File: src/rtl/fp_add_pkg.sv
// Shared constants and stage-3 payload type for the single-precision FP adder pipeline.
package fp_add_pkg;

  localparam int unsigned MAN_W = 24;
  localparam int unsigned EXP_W = 8;
  localparam int unsigned SUM_W = MAN_W + 1;

  typedef struct packed {
    logic [SUM_W-1:0] sum_man;
    logic [EXP_W-1:0] exp;
    logic             sign;
    logic             zero;
  } s3_payload_t;

endpackage

File: src/rtl/fp_mag_addsub.sv
// Combinational signed-magnitude add/subtract of aligned mantissas with result sign and cancellation flag.
module fp_mag_addsub
  import fp_add_pkg::*;
(
  input  logic [MAN_W-1:0] man_a,
  input  logic [MAN_W-1:0] man_b,
  input  logic             sign_a,
  input  logic             sign_b,
  output logic [SUM_W-1:0] sum_c,
  output logic             sign_c,
  output logic             zero_c
);

  // Subtract the smaller magnitude from the larger so the difference never carries out.
  always_comb begin
    sum_c  = '0;
    sign_c = sign_a;
    zero_c = 1'b0;
    if (sign_a == sign_b) begin
      sum_c = SUM_W'(man_a) + SUM_W'(man_b);
    end else if (man_a > man_b) begin
      sum_c = SUM_W'(man_a - man_b);
    end else if (man_a < man_b) begin
      sum_c  = SUM_W'(man_b - man_a);
      sign_c = sign_b;
    end else begin
      zero_c = 1'b1;
      sign_c = 1'b0;
    end
  end

endmodule

File: src/rtl/fp_add_stage3_mantissa_addsub.sv
// FP adder stage 3: mantissa add/subtract behind a two-entry skid pipeline.
// Optional FP_ADD_ZERO_FLAG_EN adds zero_res and forces exp_out to 0 on exact cancellation.
module fp_add_stage3_mantissa_addsub
  import fp_add_pkg::*;
(
  input  logic             clk,
  input  logic             rst,
  input  logic             in_valid,
  output logic             in_ready,
  input  logic [MAN_W-1:0] man_a,
  input  logic [MAN_W-1:0] man_b,
  input  logic             sign_a,
  input  logic             sign_b,
  input  logic [EXP_W-1:0] exp_in,
  output logic             out_valid,
  input  logic             out_ready,
  output logic [SUM_W-1:0] sum_man,
  output logic [EXP_W-1:0] exp_out,
  output logic             sum_sign
`ifdef FP_ADD_ZERO_FLAG_EN
  ,
  output logic             zero_res
`endif
);

  logic [SUM_W-1:0] mag_sum;
  logic             mag_sign;
  logic             mag_zero;

  s3_payload_t new_pl_c;
  s3_payload_t main_q, main_d;
  s3_payload_t skid_q, skid_d;
  logic        main_vld_q, main_vld_d;
  logic        skid_vld_q, skid_vld_d;
  logic        in_fire_c;
  logic        out_fire_c;

  fp_mag_addsub u_mag (
    .man_a  (man_a),
    .man_b  (man_b),
    .sign_a (sign_a),
    .sign_b (sign_b),
    .sum_c  (mag_sum),
    .sign_c (mag_sign),
    .zero_c (mag_zero)
  );

  // Payload assembled from the arithmetic result ahead of the registers.
  always_comb begin
    new_pl_c         = '0;
    new_pl_c.sum_man = mag_sum;
    new_pl_c.sign    = mag_sign;
`ifdef FP_ADD_ZERO_FLAG_EN
    new_pl_c.zero    = mag_zero;
    new_pl_c.exp     = mag_zero ? '0 : exp_in;
`else
    new_pl_c.zero    = 1'b0;
    new_pl_c.exp     = exp_in;
`endif
  end

`ifndef FP_ADD_ZERO_FLAG_EN
  logic unused_zero;
  assign unused_zero = mag_zero ^ main_q.zero;
`endif

  assign in_ready   = ~skid_vld_q;
  assign in_fire_c  = in_valid & in_ready;
  assign out_fire_c = main_vld_q & out_ready;

  // Skid control: main refills from skid first so ordering is preserved.
  always_comb begin
    main_d     = main_q;
    main_vld_d = main_vld_q;
    skid_d     = skid_q;
    skid_vld_d = skid_vld_q;
    if (!main_vld_q || out_fire_c) begin
      if (skid_vld_q) begin
        main_d     = skid_q;
        main_vld_d = 1'b1;
        skid_vld_d = in_fire_c;
        if (in_fire_c) begin
          skid_d = new_pl_c;
        end
      end else begin
        main_vld_d = in_fire_c;
        if (in_fire_c) begin
          main_d = new_pl_c;
        end
      end
    end else if (in_fire_c) begin
      skid_d     = new_pl_c;
      skid_vld_d = 1'b1;
    end
  end

  always_ff @(posedge clk or posedge rst) begin
    if (rst) begin
      main_q     <= '0;
      skid_q     <= '0;
      main_vld_q <= 1'b0;
      skid_vld_q <= 1'b0;
    end else begin
      main_q     <= main_d;
      skid_q     <= skid_d;
      main_vld_q <= main_vld_d;
      skid_vld_q <= skid_vld_d;
    end
  end

  assign out_valid = main_vld_q;
  assign sum_man   = main_q.sum_man;
  assign exp_out   = main_q.exp;
  assign sum_sign  = main_q.sign;
`ifdef FP_ADD_ZERO_FLAG_EN
  assign zero_res  = main_q.zero;
`endif

endmodule

File: config.mk
export PLATFORM = asap7
export DESIGN_NAME = fp_add_stage3_mantissa_addsub
export DESIGN_NICKNAME = d
export VERILOG_FILES = /design/src/rtl/fp_add_pkg.sv /design/src/rtl/fp_mag_addsub.sv /design/src/rtl/fp_add_stage3_mantissa_addsub.sv
export SDC_FILE = /design/constraint.sdc
export NUM_CORES = 1
export LEC_CHECK = 0
export BUFFER_PORTS_ARGS = -buffer_cell BUFx2_ASAP7_75t_R
export CAP_MARGIN = 30
export CORE_MARGIN = 1.5
export CORE_UTILIZATION = 45
export CORNER = TC
export DETAILED_ROUTE_END_ITERATION = 8
export PLACE_DENSITY = 0.63
export SETUP_SLACK_MARGIN = 50.0
export SYNTH_ARGS = -nofsm -noshare
export SYNTH_HDL_FRONTEND = slang
export SYNTH_HIERARCHICAL = 1
export SYNTH_MINIMUM_KEEP_SIZE = 0
export SYNTH_SLANG_ARGS = --single-unit
File: constraint.sdc
# times in ps, capacitances in fF
create_clock -name clk -period 1336 [get_ports clk]
set_clock_uncertainty 20 [all_clocks]
set_input_delay 133.6 -clock clk [delete_from_list [all_inputs] [get_ports clk]]
set_output_delay 133.6 -clock clk [all_outputs]
set_load 5 [all_outputs]
[Yosys cells after proc, flatten, opt, wreduce, memory -nomap -nowiden]
Index checks and enable logic that the tools add are counted.
Word-level totals
  bits in registers: 71
  input port bits: 62
  output and inout bits: 36
  word-level logic and storage cells: 39
Cells by class
  add/subtract/negate cells: 3
  magnitude comparators: 2
  equality and inequality tests: 2
  mux-type cells: 15
  bitwise operators: 3
  reductions and logical operators: 5
Operator list (count)
  2-to-1 mux 35 bit: 5
  2-to-1 mux 25 bit: 3
  subtractor 24 x 24 -> 25 bit: 2
  adder 24 x 24 -> 25 bit: 1
  > comparator 24 bit: 1
  less-than comparator 24 bit: 1
  2-to-1 mux 1 bit: 7
  nonzero test 2 bit: 2
  AND 1 bit: 2
  inequality test 2 bit (second input constant): 1
  AND reduction 2 bit: 1
  equality test 1 bit: 1
  logical NOT 1 bit: 1
  logical OR 1 bit: 1
  NOT 1 bit: 1

[Depth between registers and ports, before layout]
Gate-level depths: netlist of run 1.
  depth after elaboration: 7
  gate-level depth with buffers: 13
  mapped depth without buffers: 13

[Hierarchy]
The synthesis of run 1 kept the hierarchy.
By module, submodules not included
  fp_mag_addsub: instances 1, cells an instance 718, area an instance 79.374 um2, sequential area each 0.000 um2
  fp_add_stage3_mantissa_addsub: instances 1, cells an instance 341, area an instance 50.709 um2, sequential area each 26.536 um2

[Least setup slack after synthesis of run 1]
Ideal clock, no wire load.
  kind: input-to-reg
  start: input port man_a[2]
  end: register main_q, in the netlist sum_man[22]
  library setup time: 18.8 ps
  arrival time: 492.0 ps
  required time: 1297.2 ps
  slack: 805.3 ps
  stages: 12
  path buffers: 2
  path through: BUFx4f -> XNOR2x1 -> OA211x2 -> OA31x2 -> OAI21x1 -> NAND2x1 -> AOI221x1 -> BUFx3 -> AND4x1 -> OA31x2 -> OA21x2 -> OA21x2
On the way
  word-level cells in the longest chain between the ends: 6
  elaborated cells between the ends (all ways): 10
  those cells by class: add/sub: 3; order compare: 2; mux: 5
RTL lines
  start, declared: RTL line fp_add_stage3_mantissa_addsub.sv:10  | input logic [MAN_W-1:0] man_a,
  subtractor 24 x 24 -> 25 bit / less-than comparator 24 bit (equally long branches): RTL line fp_mag_addsub.sv:24, fp_mag_addsub.sv:23
  2-to-1 mux 25 bit: RTL line fp_mag_addsub.sv:23  | end else if (man_a < man_b) begin
  2-to-1 mux 25 bit: RTL line fp_mag_addsub.sv:21  | end else if (man_a > man_b) begin
  2-to-1 mux 25 bit (*): RTL line fp_mag_addsub.sv:19  | if (sign_a == sign_b) begin
  named net mag_sum[22]: RTL line fp_add_stage3_mantissa_addsub.sv:26  | logic [SUM_W-1:0] mag_sum;
  2-to-1 mux 35 bit (*): RTL line fp_add_stage3_mantissa_addsub.sv:87  | if (in_fire_c) begin
  2-to-1 mux 35 bit (*): RTL line fp_add_stage3_mantissa_addsub.sv:78  | if (skid_vld_q) begin
  end signal, assigned: RTL line fp_add_stage3_mantissa_addsub.sv:104  | main_q <= main_d;
  end, declared: RTL line fp_add_stage3_mantissa_addsub.sv:31  | s3_payload_t main_q, main_d;
The timed path passes the listed nets; every way through them passes the cells marked *. The select of a mux whose other input is x is not followed.
A chain may end at the register's enable or synchronous reset.

[Worst setup path after layout of run 1]
  start: input port man_a[2]
  end: register main_q, in the netlist sum_man[9]
The elaborated chain is that of the path after synthesis.

==> results by group, run 1 <==
Run status
  • Status: finished clean

STA
  • RSZ-0062 raised after global routing: false
  • Final setup vio count: 0
  • Final WS setup: 751 ps
  • F_max: 1.71 GHz
  • Least-Margin Pin Slew: 266 ps
  • Final Max Slew Viols: 0
  • Fin crit share: 0.438
  • Final Hold Fails: 0
  • Hold slack final: 50.1 ps
  • Final worst path period need: 585 ps
  • Setup TNS Final: 0 ps
  • Max-slew headroom: 0.170

Detailed routing
  • M2 WL: 1.24 mm
  • Drt drc: 0
  • Routed len/inst: 2.26 µm
  • Routed wire length: 2.96 mm
  • DR vias/cell: 7.59
  • Routed wl M3: 1.40 mm
  • DRT Pass-1 Iters: 4
  • Post-route ant nets: 0
  • M4 WL post-DR: 266 µm
  • Routed via count: 9957
  • Initial DRC count: 213

Global route
  • Largest net degree at the start of global routing: 71
  • Global-route usage over all layers: 0.0870
  • Remaining global-route overflow: 0
  • First-pass GRT wire length: 4.62 mm
  • Vias in the first global route: 8823

Worst hold path
  • Hold Crit Class: reg -> reg
  • End of the worst hold path: sum_man[7]
  • Worst hold path startpoint: sum_man[7]
  • Worst hold stages: 2

Floorplanning
  • Core ar.: 284 µm²
  • Rows: 62
  • Die W: 20.0 µm
  • Initial core utilization: 0.458
  • Die height: 20.0 µm
  • IO Pins: 98
  • Die area: 400 µm²

Job
  • MaxCap Viol Count: 0

Critical path
  • WS Path Type: in -> reg
  • CP top delay family: compound AO/OA/AOI/OAI gates
  • Buf+Inv Stages, Crit Path: 1
  • Reg-to-Reg End: skid_q[32]
  • Setup crit end kind: flop
  • Cell breakdown of the critical path: BUFx2 -> XNOR2x1 -> OA211x2 -> OA31x2 -> OAI21x1 -> NAND2x1 -> AOI221x1 -> AO221x1 -> OA211x2 -> OA21x2 -> OA21x2
  • Slowest stage cell on the critical path: AOI221x1
  • Crit-path max FO: 27
  • Worst EP arrival: 608 ps
  • Reg-to-Reg Start: skid_vld_q
  • Worst Setup Start Kind: input pin
  • CP max stage delay: 124 ps
  • Worst Path Required: 1358 ps
  • Reg2Reg Setup Slack: 931 ps
  • Crit. Startpoint: man_a[2]
  • R2R cell count: 5

Cells and area
  • Multi-input combinational cell area: 93.0 µm²
  • Nets: 1247
  • Post-synthesis to final-layout area growth: 8.17%
  • Final Util: 0.495
  • Sequential cell area: 26.5 µm²
  • Layout cell share with drive strength beyond 1: 0.458
  • Final instance area: 141 µm²
  • Non-filler cells in the finished layout: 1311
  • Number of fill cells in the layout: 1618
  • Antenna cells: 0

Pwr
  • Leakage power total: 98.4 nW
  • Total power: 0.312 mW
  • Pwr dens: 2220 nW/µm²
  • Maximum vdd drop: 0.000642 V

Place
  • GPL Wtd Cong: 0.604
  • Placed cells: 1294
  • Number of I/O port buffers: 97
  • Pre-CTS setup slack: 688 ps
  • Area after DPL: 138 µm²
  • Placed wire-length estimate: 2.38 mm

Yosys
  • Post-Syn Area: 130 µm²
  • Synth Area per Inst: 0.123 µm²
  • Post-Syn Instances: 1058
  • YS warnings: 33

CTS
  • CTS tree: built
  • CTS sink cnt: 70
  • Clock-pin transition on the worst setup and hold timing paths: 21 ps
  • Clock Latency Late Sink: 61 ps
  • Clk root buf: BUFx4
  • Postcts setup bufs: 0
  • Clock Tree Buf Depth: 2
  • # hold bufs at CTS: 0
  • TritonCTS Buffers: 9
  • Htree depth: 3
  • Cts repair resizes: 0
[report_power, final]
part | switching [mW] | total (mW) | internal [mW]
clock network | 0.0211 | 0.0439 | 0.0228
logic | 0.0908 | 0.174 | 0.0829
registers | 0.0132 | 0.0941 | 0.0809
total | 0.125 | 0.312 | 0.187
[layout make-up]
cell class                      count  share of cell area
Clock inverter                      2             0.00104
Multi-Input combinational cell    828               0.662
Clock buffer                       14              0.0117
Timing Repair Buffer              103              0.0582
Tie cell                           70              0.0218
Tap cell                          124              0.0257
Inverter                          100              0.0313
Sequential cell                    70               0.189
[how the worst max path moves through the flow]
stage | endpoint | slack [ps] | depth (start not counted)
6_report | sum_man[9] | 751 | 11
5_1_grt | sum_man[9] | 734 | 11
4_1_cts | sum_man[9] | 754 | 11
3_5_place_dp | sum_man[9] | 688 | 11
3_3_place_gp | sum_man[9] | 698 | 11
2_1_floorplan | sum_man[22] | 805 | 12
[flip-flops by register name, summed over array words and instances, names as in the netlist]
register    cells
out_valid       1
sum_man        25
skid_vld_q      1
skid_q         34
exp_out         8
sum_sign        1
[worst register-to-register path, delay by kind of cell (launching register included)]
| kind | cells | stage delay [ps] |
|---|---|---|
| simple gates | 2 | 169 |
| buf+inv | 2 | 108 |
| flops | 1 | 68 |
| compound gates | 1 | 25 |
[cells in the final DEF (no fill, tap or decap), types with 30 or more instances in the layout]
cell type    count
DFFASRHQNx1     70
AND2x2          98
AO221x1         30
TIEHIx1         70
INVx1           98
OA21x2         132
AO21x1          57
XNOR2x2         39
BUFx2           99
NAND2x1        153
MAJx2           46
[layer usage]
metal / part of all wire / up-vias / track usage
M1: - / 3864 / -
M2: 0.42 / 5517 / 0.223
M3: 0.47 / 520 / 0.169
M4: 0.090 / 56 / 0.0151
M5: 0.019 / 0 / 0.0138
M6: 0 / 0 / 0
M7: 0 / - / 0
(Power assumes the default switching activity.)
==> inputs of run 2 (changes only) <==
--- a/config.mk
+++ b/config.mk
@@ -11,7 +11,7 @@
 export CORE_UTILIZATION = 45
 export CORNER = TC
 export DETAILED_ROUTE_END_ITERATION = 8
-export PLACE_DENSITY = 0.63
+export PLACE_DENSITY = 0.66
 export SETUP_SLACK_MARGIN = 50.0
 export SYNTH_ARGS = -nofsm -noshare
 export SYNTH_HDL_FRONTEND = slang
==> constraint.sdc (replaced) <==
# times in ps, capacitances in fF
create_clock -name clk -period 520 [get_ports clk]
set_clock_uncertainty 20 [all_clocks]
set_input_delay 52 -clock clk [delete_from_list [all_inputs] [get_ports clk]]
set_output_delay 52 -clock clk [all_outputs]
set_load 5 [all_outputs]
==> run 2 against run 1 <==
Cell count up 1.9%; worst hold slack lost 43 ps; register-to-register slack lost 740 ps; critical path type unchanged; critical endpoint is now sum_man[6].
==> results by group, run 2 (synthesis gave the netlist of run 1 again) <==
Critical path
  • Slowest stage cell on the critical path: AO211x2
  • Setup crit end kind: flop
  • Reg-to-Reg Start: out_valid
  • Worst Path Required: 557 ps (-801 ps)
  • R2R cell count: 5 (unchanged)
  • Cell breakdown of the critical path: BUFx2 -> XNOR2x1 -> OA211x2 -> OA31x2 -> OAI21x1 -> AOI211x1 -> AO211x2 -> AO221x1 -> OA211x2 -> OA21x2 -> OA21x2
  • Reg2Reg Setup Slack: 188 ps (-742 ps)
  • WS Path Type: in -> reg
  • CP max stage delay: 64 ps (-60 ps)
  • Worst Setup Start Kind: input pin
  • Reg-to-Reg End: sum_man[23]
  • Worst EP arrival: 472 ps (-136 ps)
  • Crit-path max FO: 27 (unchanged)

STA
  • Final worst path period need: 435 ps
  • Least-Margin Pin Slew: 224 ps (-41.7 ps)
  • Final Hold Fails: 0 (unchanged)
  • Max-slew headroom: 0.301 (+0.130)
  • Final WS setup: 85.0 ps (-666 ps)
  • F_max: 2.30 GHz
  • Setup TNS Final: 0 ps (unchanged)
  • RSZ-0062 raised after global routing: false
  • Fin crit share: 0.837
  • Hold slack final: 7.28 ps (-42.8 ps)
  • Final Max Slew Viols: 0 (unchanged)
  • Final setup vio count: 0 (unchanged)

CTS
  • Postcts setup bufs: 0 (unchanged)
  • Clock-pin transition on the worst setup and hold timing paths: 22 ps (about the same)
  • Cts repair resizes: 0 (unchanged)
  • Htree depth: 3 (unchanged)
  • Clock Latency Late Sink: 63 ps (+2 ps)
  • Clk root buf: BUFx4
  • TritonCTS Buffers: 9 (unchanged)
  • # hold bufs at CTS: 10 (+10)
  • CTS sink cnt: 70 (unchanged)
  • CTS tree: built
  • Clock Tree Buf Depth: 2 (unchanged)

Global route
  • Remaining global-route overflow: 0 (unchanged)
  • First-pass GRT wire length: 4.66 mm (+0.84%)
  • GRT busiest layer: M2
  • Global-route usage over all layers: 0.0874 (+0.000447)
  • M2 Resource Use GR: 0.221 (-0.00224)
  • M3 usage: 0.172 (+0.00258)
  • Largest net degree at the start of global routing: 71 (unchanged)
  • Vias in the first global route: 8934 (+1.3%)
  • Grt M4 use: 0.0145 (-0.000575)

Detailed routing
  • Routed len/inst: 2.23 µm (-1.1%)
  • Initial DRC count: 258 (+21%)
  • DR vias/cell: 7.54 (-0.71%)
  • DRT Pass-1 Iters: 4 (unchanged)
  • Post-route ant nets: 0 (unchanged)
  • Routed wire length: 2.98 mm (+0.78%)
  • Routed via count: 10100 (+1.2%)
  • Drt drc: 0 (unchanged)

Place
  • Placed wire-length estimate: 2.39 mm (about the same)
  • Pre-CTS setup slack: 26.3 ps (-662 ps)
  • Number of I/O port buffers: 97 (unchanged)
  • GPL Wtd Cong: 0.606 (+0.35%)

Pwr
  • Pwr dens: 5620 nW/µm² (+150%)
  • Leakage power total: 101 nW (+2.2%)
  • Total power: 0.801 mW (+160%)
  • Maximum vdd drop: 0.00155 V (+140%)

Floorplanning
  • Core ar.: 284 µm² (unchanged)
  • IO Pins: 98 (unchanged)
  • Initial core utilization: 0.458 (unchanged)
  • Rows: 62 (unchanged)
  • Die W: 20.0 µm (unchanged)
  • Die height: 20.0 µm (unchanged)
  • Die area: 400 µm² (unchanged)

Cells and area
  • Post-synthesis to final-layout area growth: 9.56%
  • Antenna cells: 0 (unchanged)
  • Largest register FFs: 34 (unchanged)
  • Largest register by flop count: skid_q
  • Nets: 1272 (+2.0%)
  • Most frequent cells in the layout: NAND2x1 (153), OA21x2 (132), BUFx2 (107)
  • Most common cell after layout, fill and taps aside: NAND2x1
  • Layout cell share with drive strength beyond 1: 0.469 (+0.0112)
  • Final Util: 0.502 (+0.00637)

Job
  • MaxCap Viol Count: 0 (unchanged)

Worst hold path
  • Hold Crit Class: in -> async

Run status
  • Status: finished clean
run 2: cell count changes in the layout (fill, tap and decap cells not counted):
cell,before,now
BUFx3,4,19
BUFx2,99,107
INVx3,2,4
BUFx10,2,1
BUFx16f,1,2
BUFx24,1,0
INVx4,0,1
run 2: stage by stage:
step	std cells	cell area (µm²)
2_1_floorplan	1127	133
3_3_place_gp	1308	139
3_5_place_dp	1308	139
4_1_cts	1334	142
5_1_grt	1336	142
6_report	1336	142
run 2: cell type report:
cell class                      count  area, µm²
Multi-Input combinational cell    828       93.0
Clock buffer                       11       1.30
Timing Repair Buffer              128       10.1
Fill cell                        1570        141
Clock inverter                      5      0.379
Sequential cell                    70       26.5
Tie cell                           70       3.06
Tap cell                          124       3.62
Inverter                          100       4.40
run 2: report_power, final:
part / internal (mW) / total (mW) / switching, mW
registers: 0.208 / 0.242 / 0.0341
logic: 0.217 / 0.452 / 0.235
clock network: 0.0494 / 0.107 / 0.0576
run 2: worst max-delay path: cells and delay by family:
kind / cells / cell delay (ps)
buffers and inverters: 1 / 30
AOI/OAI and AO/OA: 9 / 341
xor gates and xnor gates: 1 / 42
run 2: routing by layer:
layer | up-vias | wire [µm]
M4 | 53 | 258
M7 | - | 0
M6 | 0 | 0
M5 | 0 | 58
M1 | 3915 | -
M3 | 521 | 1420
M2 | 5586 | 1250
run 2: worst max-delay path by stage:
| stage | endpoint | depth (start not counted) | startpoint | slack [ps] |
|---|---|---|---|---|
| after floorplan | sum_man[22] | 12 | man_a[2] | 71 |
| after global placement | sum_man[6] | 11 | man_a[2] | 31 |
| after detailed placement | sum_man[13] | 11 | man_a[2] | 26 |
| after CTS | sum_man[13] | 11 | man_a[2] | 93 |
| after global routing | sum_man[13] | 11 | man_a[2] | 80 |
| final | sum_man[6] | 11 | man_a[2] | 85 |
